--- config.mk ---
export PLATFORM = ihp-sg13g2
export DESIGN_NAME = osc_voice_scheduler
export DESIGN_NICKNAME = d
export VERILOG_FILES = /design/src/rtl/osc_voice_scheduler.sv
export SDC_FILE = /design/constraint.sdc
export NUM_CORES = 1
export LEC_CHECK = 0
export ABC_AREA = 0
export BUFFER_PORTS_ARGS = -buffer_cell sg13g2_buf_2
export CORE_MARGIN = 25
export CORE_UTILIZATION = 55
export DETAILED_ROUTE_END_ITERATION = 12
export PLACE_DENSITY = 0.8
export SYNTH_ARGS = -nofsm -noshare
export SYNTH_HDL_FRONTEND = slang
export SYNTH_SLANG_ARGS = --single-unit
export TNS_END_PERCENT = 10
--- constraint.sdc ---
create_clock -name clk -period 1.6 [get_ports clk]
set_clock_uncertainty 0.1 [all_clocks]
set_input_delay 0.16 -clock clk [delete_from_list [all_inputs] [get_ports clk]]
set_output_delay 0.16 -clock clk [all_outputs]
set_load 0.02 [all_outputs]
--- src/rtl/osc_voice_scheduler.sv ---
// osc_voice_scheduler
//
// Time-multiplexed front end for the oscillator down-counter stage. Per-voice counters and
// periods live in a small register file; one voice is visited per cycle in round-robin order.
// The visited voice's state is presented to the external counter stage combinationally, its
// returned next state is committed at the edge ending the visit, and each trigger toggles that
// voice's square-wave output. A registered popcount of the outputs feeds the DAC/PWM stage.
//
// Ports:
//   clk, rst_n      clock, asynchronous active-low reset
//   en              global run enable (freezes slot pointer and voice state when low)
//   voice_en        per-voice enable mask
//   cfg_we/cfg_voice/cfg_period  period write; also phase-resets the addressed voice
//   cnt_period0/1, cnt_enable, cnt_counter   drive to the counter stage for the visited voice
//   cnt_trigger, cnt_we, cnt_next            result from the counter stage
//   slot            voice currently visited
//   voice_out       registered square-wave bits
//   mix             registered popcount of voice_out
module osc_voice_scheduler #(
  parameter int unsigned NUM_VOICES  = 4,
  parameter int unsigned PERIOD_BITS = 8,
  parameter int unsigned LOG2_STEP   = 0
) (
  input  logic                            clk,
  input  logic                            rst_n,
  input  logic                            en,
  input  logic [NUM_VOICES-1:0]           voice_en,
  input  logic                            cfg_we,
  input  logic [$clog2(NUM_VOICES)-1:0]   cfg_voice,
  input  logic [PERIOD_BITS-1:0]          cfg_period,
  output logic [PERIOD_BITS-1:0]          cnt_period0,
  output logic [PERIOD_BITS-1:0]          cnt_period1,
  output logic                            cnt_enable,
  output logic [PERIOD_BITS-1:0]          cnt_counter,
  input  logic                            cnt_trigger,
  input  logic                            cnt_we,
  input  logic [PERIOD_BITS-1:0]          cnt_next,
  output logic [$clog2(NUM_VOICES)-1:0]   slot,
  output logic [NUM_VOICES-1:0]           voice_out,
  output logic [$clog2(NUM_VOICES):0]     mix
);

  localparam int unsigned SlotW = $clog2(NUM_VOICES);
  localparam int unsigned MixW  = SlotW + 1;

  // Counter value that makes the counter stage fire on the next visit: the trigger value
  // (period0 = 0) aligned to the step grid, which is zero for every step size.
  localparam int unsigned StepMask = ~((32'd1 << LOG2_STEP) - 32'd1);
  localparam logic [PERIOD_BITS-1:0] PhaseReset = PERIOD_BITS'(32'd0 & StepMask);

  typedef logic [PERIOD_BITS-1:0] word_t;

  logic [SlotW-1:0]      slot_q, slot_d;
  word_t                 counter_q [NUM_VOICES];
  word_t                 counter_d [NUM_VOICES];
  word_t                 period_q  [NUM_VOICES];
  word_t                 period_d  [NUM_VOICES];
  logic [NUM_VOICES-1:0] voice_out_q, voice_out_d;
  logic [MixW-1:0]       mix_q, mix_d;

  // Counter-stage drive for the visited voice.
  always_comb begin
    cnt_period0 = '0;
    cnt_period1 = period_q[slot_q];
    cnt_enable  = en & voice_en[slot_q];
    cnt_counter = counter_q[slot_q];
  end

  always_comb begin
    slot_d      = en ? slot_q + SlotW'(1) : slot_q;
    counter_d   = counter_q;
    period_d    = period_q;
    voice_out_d = voice_out_q;

    // Stage results are only meaningful while the stage was enabled for this visit.
    if (cnt_enable) begin
      if (cnt_we) begin
        counter_d[slot_q] = cnt_next;
      end
      if (cnt_trigger) begin
        voice_out_d[slot_q] = ~voice_out_q[slot_q];
      end
    end

    // Disabled voices are held in phase so re-enabling triggers on the first visit.
    for (int v = 0; v < int'(NUM_VOICES); v++) begin
      if (!voice_en[v]) begin
        counter_d[v]   = PhaseReset;
        voice_out_d[v] = 1'b0;
      end
    end

    // Config write takes priority over a same-edge write-back to the same voice.
    if (cfg_we) begin
      period_d[cfg_voice]    = cfg_period;
      counter_d[cfg_voice]   = PhaseReset;
      voice_out_d[cfg_voice] = 1'b0;
    end

    mix_d = '0;
    for (int v = 0; v < int'(NUM_VOICES); v++) begin
      mix_d = mix_d + MixW'(voice_out_d[v]);
    end
  end

  always_ff @(posedge clk or negedge rst_n) begin
    if (!rst_n) begin
      slot_q      <= '0;
      voice_out_q <= '0;
      mix_q       <= '0;
      for (int v = 0; v < int'(NUM_VOICES); v++) begin
        counter_q[v] <= '0;
        period_q[v]  <= '0;
      end
    end else begin
      slot_q      <= slot_d;
      voice_out_q <= voice_out_d;
      mix_q       <= mix_d;
      for (int v = 0; v < int'(NUM_VOICES); v++) begin
        counter_q[v] <= counter_d[v];
        period_q[v]  <= period_d[v];
      end
    end
  end

  assign slot      = slot_q;
  assign voice_out = voice_out_q;
  assign mix       = mix_q;

endmodule

; ---- Word-level counts from Yosys, hierarchy flattened
; Index checks and enable logic that the tools add are counted.
[classes]
addsub = 4
n_lt_le_gt_ge = 8
n_mux = 35
n_bitwise = 8
reduce_logical = 4
[op_table]
columns = cell, n
row1 = $mux W32, 3
row2 = $mux W8, 10
row3 = $bwmux W32, 2
row4 = $and A32 B32 Y32, 1
row5 = $bmux W8 S2, 2
row6 = $demux W8 S2, 2
row7 = $not A32 Y32, 1
row8 = $mux W4, 3
row9 = $mux W1, 8
row10 = $ge A3 B3 Y1 const B, 2
row11 = $lt A2 B3 Y1 const B, 2
row12 = $lt A3 B1 Y1 const B, 2
row13 = $not A2 Y3, 2
row14 = $and A4 B4 Y4, 1
row15 = $bmux W1 S2, 2
row16 = $bwmux W4, 1
row17 = $demux W1 S2, 2
row18 = $ge A2 B1 Y1 const B, 2
row19 = $logic_and A1 B1 Y1, 4
row20 = $not A4 Y4, 1
row21 = $add A2 B1 Y3, 1
row22 = $add A3 B1 Y3, 1
row23 = $add A1 B1 Y2, 1
row24 = $add A2 B1 Y2 const B, 1
row25 = 2 further kinds, 2
[word_totals]
regBits = 73
input_bits = 28
out_inout_bits = 34
wordCells = 70

; ---- Depth between registers and ports, before layout
; Gate-level depths: netlist of the first run.
[logic_depth]
ltp_word = 13
ltp_mapped = 9
ltp_nobuf = 7

; ---- Worst setup path before layout of the first run
; Ideal clock, no wire load.
[synth_timing]
path_type = register -> output
startpoint = register slot_q[1] (netlist: slot[1])
endpoint = output cnt_counter[2]
arrival_time_ps = 1074
t_required_ps = 1340
setup_slack_ps = 266
path_stages_with_launch = 5
path_buffers = 3
cell_sequence = dfrbpq_1 buf_4 buf_2 buf_2 mux4_1
[synth_between]
elab_chain_cells = 4
[synth_rtl]
columns = element, line_no
row1 = "start, declared", 53  ; logic [SlotW-1:0] slot_q, slot_d;
row2 = "start signal, assigned", 116  ; slot_q <= slot_d;
row3 = $not A2 Y3 (implied by the code), 66  ; cnt_counter = counter_q[slot_q];
row4 = $bmux W8 S2, 66
row5 = $mux W8 (implied by the code) (2 in series), 66
row6 = "end, declared", 34  ; output logic [PERIOD_BITS-1:0] cnt_counter,
; Every way passes these cells. The select of a mux whose other input is x is not followed.

; ---- Worst setup path in the final report of the first run
[layout_timing]
startpoint = register slot_q[1] (netlist: slot[1])
endpoint = output cnt_counter[5]
; The elaborated chain is that of the path after synthesis.

==> metrics.md, run 1 <==
| Metric | Value |
|---|---|
| Origin of the worst setup path | slot[1]$_DFFE_PN0P_ |
| Starting Density | 57.4% |
| Sequential area share after synthesis | 53.8% |
| Class of the most critical setup path | reg -> out |
| Leakage | 286 nW |
| Average routed wire per standard cell | 30.1 um |
| Overall overflow remaining after global route | 0 |
| Post-synth cell types | 30 |
| Power density relative to cell area | 695 nW/um^2 |
| Result of the run | complete, but fails checks |
| Launching element type of the critical path | register |
| Standard cell with the maximum stage delay on the critical path | mux4_1 |
| Delay-heaviest family, CP | buffers and inverters |
| Clock-pin slew reported for the worst setup and hold paths after clock tree synthesis | 0.03 ns |
| Clock Latency Late Sink | 0.33 ns |
| Slew at the pin closest to its max-slew limit | 0.423 ns |
| DRC Markers | 0 |
| Final weighted congestion of routability-driven global placement | 0.500 |
| Well-Tap Cells | 0 |
| Initial antenna violation count | 0 |
| Root buffer selected by CTS | buf_4 |
| Worst slew margin | 83.1% |
| CORE AREA | 11,600 sq um |
| DR WL Metal4 | 387 um |
| Setup TNS | 0 ns |
| Final-layout fill cell count | 502 |
| CP bufs+invs | 2 |
| Proportion of layout cells with a drive suffix above 1 | 19.7% |
| Longest individual stage delay on the worst path | 0.28 ns |
| Clock buffers created by TritonCTS | 17 |
| Synthesized instance count | 316 |
| Diodes inserted | 0 |
| Total Wirelength | 12,800 um |
| Hpwl dp | 9510 um |
| Final Hold Viols | 0 |
| Total setup violations reported at the end of the flow | 0 |
| Number of warning messages in the yosys log | 1 |
| Ratio of final minimum period to clock period | 91.1% |
| TritonCTS clock tree | done |
| Antenna-violating nets left | 0 |
| Via count of the first global-routing pass | 2,874 |
| Port Buffer Count | 53 |
| Post-synthesis sequential element count | 73 |
| Vias per cell | 6.46 |
| CP max FO | 8 |
| Max Cap Violations | 0 |
| Violated checks | max-fanout violations |
| Cell area after technology mapping | 6650 sq um |
| Horizontal die dimension | 160 um |
| Vertical die dimension | 160 um |
| Number of clock sinks | 73 |
| Number of placed I/O pins | 62 |
| Post-route insts no fill | 427 |
| Most frequent cell on the critical path | buf_2 |
| Count of final max-slew check failures | 0 |
| Combined global-route utilization of all metal layers | 6.93% |
| Worst min-delay path class | in -> reg |
| 1st-pass router iterations | 4 |
| Maximum number of pins on one net before global-route repair | 17 |
| Mean post-synth cell area | 21.0 sq um |
| Number of max-fanout violations in the final report | 1 |
| Via count | 2,757 |
| Critical Path End Type | output pin |
| Critical path required time | 1.34 ns |
| Unrepaired setup endpoints after global routing | false |
| Predominant post-synthesis flop cell | dfrbpq_1 |
| Worst path cell trace | buf_2, mux4_1, buf_2 |
| Number of design-rule violations left by the first detailed-router iteration | 160 |
| Minimum period implied by the final worst setup slack | 1.46 ns |
| Die Outline Area | 25,600 sq um |
| CP arrival | 1.20 ns |
| Metal3 wire length | 5700 um |
| Number of rows in the core area | 28 |
| Start point of the worst hold path | voice_en[0] |
| Metal2 Routed Length | 6760 um |
| Global-route wire length before repair | 19,900 um |
| Worst R2R Start | slot[1]$_DFFE_PN0P_ |
| Max IR drop VDD | 8.27 mV |
| Final core area utilization | 68.5% |
| # H-tree levels | 4 |
| Fmax | 686 MHz |
| Post-layout nets | 450 |
| Signed area change from the synthesized netlist to the final layout | 19.3% |
| Maximum clock path buffer count | 2 |
| Placed instance count | 384 |
worst register-to-register path, stage delays in order, from the launching register on:
cell and delay [ns]:
dfrbpq_1 0.25, and3_1 0.24, xnor2_1 0.12, and2_1 0.11, nor4_1 0.04, nor4_1 0.22, xnor2_1 0.14
area by class of cell:
type                    count  area (sq um)  area share [%]
clock inverters             7          38.1           0.480
repair buffers            108          1080            13.6
tie cells                   8          58.1           0.732
flip-flops and latches     73          3580            45.1
multi-input cells         207          2750            34.6
clock buffers              17           392            4.94
inverters                   7          38.1           0.480
layout by cell type (no fill, tap or decap):
cell type and instances:
dfrbpq_1 72, buf_2 61, nand2_1 48, mux2_1 40, a21oi_1 32, buf_1 26
dlygate4sd3_1 19, mux4_1 17, buf_8 16, inv_1 14, nor2b_1 11, nand2b_1 10
tielo 8, and2_1 6, o21ai_1 5, xnor2_1 5, nand3_1 5, nor2_1 4
nand4_1 4, and4_1 3, nor4_1 3, or2_1 3, buf_4 3, and3_1 2
xor2_1 2, nor3_2 2, nand3b_1 1, nand2b_2 1, nor3_1 1, or4_1 1
a22oi_1 1, dfrbpq_2 1
logic make-up after synthesis:
kind of cell	synth area share (%)
compound gates	5.21
mux	20.7
simple gates	13.9
other cells	0.109
buf+inv	4.78
flops	53.8
xor+xnor	1.53
synth_stat cells, types with 6 or more instances:
master    number  area, sq um
buf_1         16          116
mux2_1        40          726
and2_1         6         54.4
inv_1          7         38.1
buf_2          7         63.5
mux4_1        17          648
nor2b_1       11         99.8
dfrbpq_1      73         3580
nand2_1       48          348
a21oi_1       32          290
nand2b_1      10         90.7
worst paths after layout:
path | end | slack (ns) | cells after the start
worst max-delay path | cnt_counter[5] | 0.14 | 3
worst min-delay path | voice_out[0]$_DFF_PN0_ | 0.03 | 5
worst max register to register | mix[0]$_DFF_PN0_ | 0.25 | 6
worst min register to register | counter_q[10]$_DFF_PN0_ | 0.20 | 2
max in group asynchronous | counter_q[14]$_DFF_PN0_ | 0.61 | 4
min in group asynchronous | period_q[29]$_DFFE_PN0P_ | 0.34 | 2
through the flow:
step	worst slack [ns]	cell area (sq um)	power, W	hold WS (ns)
floorplan	0.266	6700	0.00387	0.157
global placement	0.254	7170	0.00420	0.185
detailed placement	0.190	7170	0.00423	0.189
CTS	0.0302	7920	0.00551	0.00732
global route	0.0552	7930	0.00571	0.0355
finish	0.142	7930	0.00551	0.0318
power breakdown:
group | switching [W] | total [W] | internal, W
clock | 0.000490 | 0.00126 | 0.000766
combinational | 0.000617 | 0.00141 | 0.000792
sequential | 0.000104 | 0.00285 | 0.00275
total | 0.00121 | 0.00551 | 0.00430
flip-flops by register name, summed over array words and instances (netlist names):
register   flops
counter_q     32
mix            3
voice_out      4
period_q      32
slot           2
repair_timing:
| item | CTS | global route |
|---|---|---|
| pin swaps | 0 | 0 |
| hold buffers | 19 | 0 |
| hold endpoints to repair | 64 | 0 |
| endpoints found under the setup margin | 14 | 10 |
| resized for setup | 4 | 5 |
| gates cloned | 0 | 0 |
| setup buffers | 0 | 0 |
layer usage:
metal   GRT usage (%)  part of all wire, %  vias to the layer above
Metal1              -                    -                     1388
Metal2           17.6                   53                     1300
Metal3           10.9                   44                       69
Metal4              0                  3.0                        0
Metal5              0                    0                        -
Power figures use the tool's default switching activity.
==> inputs of run 2 (changes only) <==
CORE_UTILIZATION = 50   (was 55)
PLACE_DENSITY = 0.73   (was 0.8)
==> run 2 against run 1 <==
  * The run still ends with max-fanout violations unresolved
  * Clock power about the same
  * First-iteration DRC count decreased by 4.4%
  * Non-clock buffer count decreased by 1
  * Critical path depth is 1 higher
  * Via count is 4.4% lower
  * Total power fell by 0.33%
  * Hold slack gained 0.0047 ns
  * Routed wire length decreased by 1.2%
  * Sequential power about the same
  * Sequential share of layout area increased by 0.10 points
  * Core utilization down 7.7 points
  * Critical endpoint is now cnt_period1[5]
==> metrics.md, run 2 (synthesis gave the netlist of run 1 again) <==
| Metric | Value |
|---|---|
| Post-route insts no fill | 426 (-0.23%) |
| Setup TNS | 0 ns (unchanged) |
| Signed area change from the synthesized netlist to the final layout | 19.0% |
| CP arrival | 1.24 ns (+0.04 ns) |
| Well-Tap Cells | 0 (unchanged) |
| Die Outline Area | 27,300 sq um (+6.8%) |
| Placed instance count | 383 (-0.26%) |
| Overall overflow remaining after global route | 0 (unchanged) |
| Result of the run | complete, but fails checks |
| DRC Markers | 0 (unchanged) |
| Clock Latency Late Sink | 0.33 ns (about the same) |
| Critical path required time | 1.34 ns (about the same) |
| Origin of the worst setup path | slot[0]$_DFFE_PN0P_ |
| Total setup violations reported at the end of the flow | 0 (unchanged) |
| Horizontal die dimension | 165 um (+3.4%) |
| CORE AREA | 13,000 sq um (+12%) |
| Hpwl dp | 9290 um (-2.3%) |
| Number of max-fanout violations in the final report | 1 (unchanged) |
| Diodes inserted | 0 (unchanged) |
| Class of the most critical setup path | reg -> out |
| Count of final max-slew check failures | 0 (unchanged) |
| TritonCTS clock tree | done |
| Worst min-delay path class | in -> reg |
| Max IR drop VDD | 6.06 mV (-27%) |
| Worst R2R Start | slot[0]$_DFFE_PN0P_ |
| Global-route wire length before repair | 19,900 um (about the same) |
| Total Wirelength | 12,700 um (-1.2%) |
| Number of placed I/O pins | 62 (unchanged) |
| Metal2 Routed Length | 6930 um (+2.5%) |
| Antenna-violating nets left | 0 (unchanged) |
| Max Cap Violations | 0 (unchanged) |
| CP max FO | 8 (unchanged) |
| Critical Path End Type | output pin |
| Worst slew margin | 85.7% (+2.6 points) |
| Highest routed metal layer | Metal4 |
| Minimum period implied by the final worst setup slack | 1.50 ns (+0.0370 ns) |
| Commonest non-fill, non-tap cell in the layout | dfrbpq_1 |
| Initial antenna violation count | 0 (unchanged) |
| Start point of the worst hold path | voice_en[0] |
| Launching element type of the critical path | register |
| # H-tree levels | 4 (unchanged) |
| Violated checks | max-fanout violations |
| DR WL Metal4 | 154 um (-60%) |
| 1st-pass router iterations | 4 (unchanged) |
| Root buffer selected by CTS | buf_4 |
| Clock-pin slew reported for the worst setup and hold paths after clock tree synthesis | 0.03 ns (about the same) |
| Final weighted congestion of routability-driven global placement | 0.485 (-3.0%) |
| Power density relative to cell area | 695 nW/um^2 (about the same) |
| Maximum clock path buffer count | 2 (unchanged) |
| Vias per cell | 6.19 (-4.2%) |
| Via count | 2,636 (-4.4%) |
| Slew at the pin closest to its max-slew limit | 0.357 ns (-0.0651 ns) |
| Proportion of layout cells with a drive suffix above 1 | 18.5% (-1.1 points) |
| Clock buffers created by TritonCTS | 17 (unchanged) |
| Delay-heaviest family, CP | buffers and inverters |
| Fmax | 669 MHz (-2.5%) |
| Longest individual stage delay on the worst path | 0.26 ns (-0.02 ns) |
| Combined global-route utilization of all metal layers | 6.57% (-0.36 points) |
| Worst path cell trace | buf_4, buf_1, mux4_1, buf_2 |
| Number of design-rule violations left by the first detailed-router iteration | 153 (-4.4%) |
| Leakage | 369 nW (+29%) |
| Unrepaired setup endpoints after global routing | false |
| Leading cell types in the layout, fill and taps excluded | dfrbpq_1, buf_2, nand2_1 |
| Number of clock sinks | 73 (unchanged) |
| Metal3 wire length | 5600 um (-1.7%) |
| Standard cell with the maximum stage delay on the critical path | dfrbpq_1 |
| Starting Density | 51.1% (-6.3 points) |
| Final Hold Viols | 0 (unchanged) |
| Number of rows in the core area | 30 (+7.1%) |
| Maximum number of pins on one net before global-route repair | 17 (unchanged) |
| CP bufs+invs | 3 (+1) |
| Post-layout nets | 449 (-0.22%) |
| Ratio of final minimum period to clock period | 93.4% (+2.3 points) |
| Vertical die dimension | 165 um (+3.4%) |
| Average routed wire per standard cell | 29.8 um (-0.98%) |
| Port Buffer Count | 53 (unchanged) |
| Via count of the first global-routing pass | 2,925 (+1.8%) |
## run 2: changes by cell type in the layout (fill, tap and decap cells not counted)
cell | previous run | this run
dfrbpq_1 | 72 | 73
buf_4 | 3 | 2
buf_1 | 26 | 29
dfrbpq_2 | 1 | 0
buf_2 | 61 | 58
## run 2: worst paths after layout
check                                           endpoint  slack [ns]  cells after the start
worst max-delay path                      cnt_period1[5]        0.10                      4
worst min-delay path              voice_out[0]$_DFF_PN0_        0.04                      5
worst min register to register   counter_q[13]$_DFF_PN0_        0.20                      2
min in group asynchronous       period_q[26]$_DFFE_PN0P_        0.29                      2
max in group asynchronous       period_q[23]$_DFFE_PN0P_        0.59                      4
worst max register to register          mix[1]$_DFF_PN0_        0.28                      6
## run 2: area by class of cell
class	instances	area, sq um
Fill cell	659	5100
Sequential cell	73	3580
Multi-Input combinational cell	207	2750
Timing Repair Buffer	107	1060
Clock buffer	17	392
Tie cell	8	58.1
Clock inverter	7	38.1
Inverter	7	38.1
## run 2: through the flow
stage	setup WS [ns]	power (W)	area (sq um)	hold slack (ns)	utilization, %
2_1_floorplan	0.266	0.00387	6700	0.157	-
3_3_place_gp	0.305	0.00421	7160	0.185	55.0
3_5_place_dp	0.298	0.00423	7160	0.190	55.0
4_1_cts	0.0627	0.00552	7900	0.0202	60.7
5_1_grt	0.0132	0.00571	7910	0.0428	60.8
6_report	0.105	0.00550	7910	0.0365	60.8
## run 2: repair_timing
| item | CTS | global route |
|---|---|---|
| setup buffers | 0 | 0 |
| resized for setup | 1 | 2 |
| gates cloned | 0 | 0 |
| endpoints found under the setup margin | 4 | 7 |
| endpoints found under the hold margin | 60 | 0 |
| hold buffers | 19 | 0 |
## run 2: layer usage
| metal | vias up | global-route usage, % |
|---|---|---|
| Metal4 | 0 | 0 |
| Metal2 | 1222 | 16.6 |
| Metal3 | 35 | 10.4 |
| Metal1 | 1379 | - |
| Metal5 | - | 0 |
## run 2: report_power, final
group / total, W / internal [W] / switching [W]
Clock: 0.00126 / 0.000766 / 0.000497
Sequential: 0.00284 / 0.00274 / 0.000101
Combinational: 0.00139 / 0.000783 / 0.000607
## run 2: tightest hold or removal path: stages
cell and delay, ns:
buf_2 0.09, inv_1 0.04, a21oi_1 0.05, o21ai_1 0.06, inv_1 0.03
==> inputs of run 3 (changes only) <==
MAX_ROUTING_LAYER = Metal4   (was not set)
==> run 3 against run 2 <==
  * The run still ends with max-fanout violations unresolved
  * Cell area is essentially flat
  * Non-clock buffer count is the same
  * Sequential share of layout area is essentially flat
  * Core utilization is 0.056 points lower
  * Critical path depth did not move
  * Die area stayed put
  * Count of clock-buffer cells in the layout is the same
  * Routed wire length is 0.58% lower
  * First-iteration DRC count fell by 5.9%
  * Critical endpoint is now cnt_period1[4]
  * Highest routed layer unchanged
==> metrics.md, run 3 (synthesis gave the netlist of run 1 again) <==
| Metric | Value |
|---|---|
| Most frequent cell on the critical path | buf_2 |
| CORE AREA | 13,000 sq um (unchanged) |
| Unrepaired setup endpoints after global routing | true |
| Root buffer selected by CTS | buf_4 |
| Sequential cell area | 3580 sq um (unchanged) |
| Post-Place Setup Slack | 0.298 ns (unchanged) |
| Post-layout nets | 449 (unchanged) |
| Minimum setup slack among reg-to-reg paths | 0.30 ns (+0.02 ns) |
| Standard cell with the maximum stage delay on the critical path | dfrbpq_1 |
| Total Wirelength | 12,600 um (-0.58%) |
| Minimum period implied by the final worst setup slack | 1.53 ns (+0.0308 ns) |
| Final WS setup | 0.0742 ns (-0.0308 ns) |
| Count of buffers added by post-CTS timing repair for setup | 0 (unchanged) |
| Worst min-delay path class | in -> reg |
| 1st-pass router iterations | 4 (unchanged) |
| Signed area change from the synthesized netlist to the final layout | 18.9% (about the same) |
| Destination of the worst register-to-register timing path | mix[0]$_DFF_PN0_ |
| Max Cap Violations | 0 (unchanged) |
| Hpwl dp | 9290 um (unchanged) |
| Commonest non-fill, non-tap cell in the layout | dfrbpq_1 |
| Diodes inserted | 0 (unchanged) |
| Final-layout fill cell count | 661 (+0.30%) |
| Worst path cell trace | buf_2, buf_1, mux4_1, buf_2 |
| Area taken by multi-input logic gates | 2750 sq um (unchanged) |
| Share of total power in sequential cells | 51.8% (about the same) |
| Clock Latency Late Sink | 0.33 ns (about the same) |
| Start point of the worst hold path | voice_en[0] |
| Total setup violations reported at the end of the flow | 0 (unchanged) |
| Maximum clock path buffer count | 2 (unchanged) |
| Leading cell types in the layout, fill and taps excluded | dfrbpq_1, buf_2, nand2_1 |
| Share of power burned in the clock network | 23.0% (about the same) |
| DRC Markers | 0 (unchanged) |
| Result of the run | complete, but fails checks |
| Number of rows in the core area | 30 (unchanged) |
| Worst R2R Path Depth | 6 (unchanged) |
| Launching element type of the critical path | register |
| Hold path endpoint | voice_out[0]$_DFF_PN0_ |
| Vias per cell | 6.28 (+1.5%) |
| Slew at the pin closest to its max-slew limit | 0.357 ns (-0.000430 ns) |
| Final weighted congestion of routability-driven global placement | 0.601 (+24%) |
| Starting Density | 51.1% (unchanged) |
| Horizontal die dimension | 165 um (unchanged) |
| Via count | 2,675 (+1.5%) |
| Number of design-rule violations left by the first detailed-router iteration | 144 (-5.9%) |
| Final Hold Viols | 0 (unchanged) |
| Internal power summed over all cells | 0.00429 W (-0.13%) |
| Count of final max-slew check failures | 0 (unchanged) |
| Power density relative to cell area | 695 nW/um^2 (about the same) |
| Maximum number of pins on one net before global-route repair | 17 (unchanged) |
| Part of the total power dissipated in combinational logic | 25.3% (about the same) |
| Fmax | 655 MHz (-2.0%) |
| Port Buffer Count | 53 (unchanged) |
| CP max FO | 8 (unchanged) |
| Critical Path End Type | output pin |
| TritonCTS clock tree | done |
| Psw | 0.00120 W (-0.20%) |
| Max IR drop VDD | 7.80 mV (+29%) |
| Overall overflow remaining after global route | 0 (unchanged) |
| CP bufs+invs | 3 (unchanged) |
| CP arrival | 1.27 ns (+0.03 ns) |
| Class of the most critical setup path | reg -> out |
| Worst R2R Start | slot[1]$_DFFE_PN0P_ |
| Number of max-fanout violations in the final report | 1 (unchanged) |
| Via count of the first global-routing pass | 2,945 (+0.68%) |
| Average routed wire per standard cell | 29.6 um (-0.58%) |
| Vertical die dimension | 165 um (unchanged) |
| Initial antenna violation count | 0 (unchanged) |
| Longest individual stage delay on the worst path | 0.25 ns (about the same) |
| Clock-pin slew reported for the worst setup and hold paths after clock tree synthesis | 0.03 ns (about the same) |
| Antenna-violating nets left | 0 (unchanged) |
| Leakage | 369 nW (about the same) |
| Worst slew margin | 85.8% (about the same) |
| Well-Tap Cells | 0 (unchanged) |
| Number of placed I/O pins | 62 (unchanged) |
| Clock buffers created by TritonCTS | 17 (unchanged) |
| Ratio of final minimum period to clock period | 95.4% (+1.9 points) |
| Number of instances on the worst hold path | 5 (unchanged) |
| # H-tree levels | 4 (unchanged) |
| Final Total Pwr | 0.00549 W (-0.14%) |
| Global-route wire length before repair | 19,900 um (about the same) |
| Critical path required time | 1.34 ns (about the same) |
| Delay-heaviest family, CP | buffers and inverters |
| Violated checks | max-fanout violations |
| Proportion of layout cells with a drive suffix above 1 | 18.3% (-0.23 points) |
| Switching share of power | 21.9% (about the same) |
| Die Outline Area | 27,300 sq um (unchanged) |
| Number of clock sinks | 73 (unchanged) |
| Combined global-route utilization of all metal layers | 9.09% (+2.5 points) |
## run 3: cell count changes in the layout (fill, tap and decap cells not counted)
cell,previous run,this run
buf_4,2,1
buf_1,29,30
## run 3: power by group through the flow
stage | registers (W) | logic, W | clock network [W]
finish | 0.00284 | 0.00139 | 0.00126
global route | 0.00286 | 0.00148 | 0.00135
CTS | 0.00284 | 0.00140 | 0.00128
detailed placement | 0.00287 | 0.00136 | 0
global placement | 0.00286 | 0.00135 | 0
floorplan | 0.00285 | 0.00102 | 0
## run 3: through the flow
stage               util (%)  instance area (sq um)  TNS, ns  hold slack [ns]  std cells
finish                  60.7                   7900        0           0.0335        426
global route            60.7                   7900  -0.0543           0.0436        426
CTS                     60.7                   7900        0           0.0202        426
detailed placement      55.0                   7160        0            0.190        383
global placement        55.0                   7160        0            0.185        383
floorplan                  -                   6700        0            0.157        323
## run 3: how the worst max path moves through the flow
| stage | from | to | cells past startpoint |
|---|---|---|---|
| floorplan | slot[1]$_DFFE_PN0P_ | cnt_counter[2] | 4 |
| global placement | cfg_voice[1] | mix[0]$_DFF_PN0_ | 6 |
| detailed placement | cfg_voice[1] | mix[0]$_DFF_PN0_ | 6 |
| CTS | slot[0]$_DFFE_PN0P_ | cnt_period1[4] | 4 |
| global route | slot[0]$_DFFE_PN0P_ | cnt_counter[4] | 3 |
| finish | slot[0]$_DFFE_PN0P_ | cnt_period1[4] | 4 |
## run 3: worst min-delay path, cell delays in order
cell     delay, ns
buf_2         0.09
inv_1         0.04
a21oi_1       0.04
o21ai_1       0.06
inv_1         0.03
## run 3: final cells by class
cell class,instances,area share [%]
tie,8,0.735
clock buffer,17,4.96
clock inverter,7,0.482
sequential,73,45.3
multi-input combinational,207,34.7
timing repair buffer,107,13.3
inverter,7,0.482
## run 3: metal layers
layer   vias to the layer above  routed length [um]  GRT usage (%)
Metal1                     1377                   -              -
Metal2                     1253                6740           16.5
Metal3                       45                5610           10.4
Metal4                        0                 259              0
Metal5                        -                   0              -
## run 3: timing repair
item / CTS / global route
endpoints found under the setup margin: 4 / 6
hold buffers: 19 / 0
resized for setup: 1 / 0
cloned: 0 / 0
hold endpoints to repair: 60 / 0
pin swaps: 0 / 0
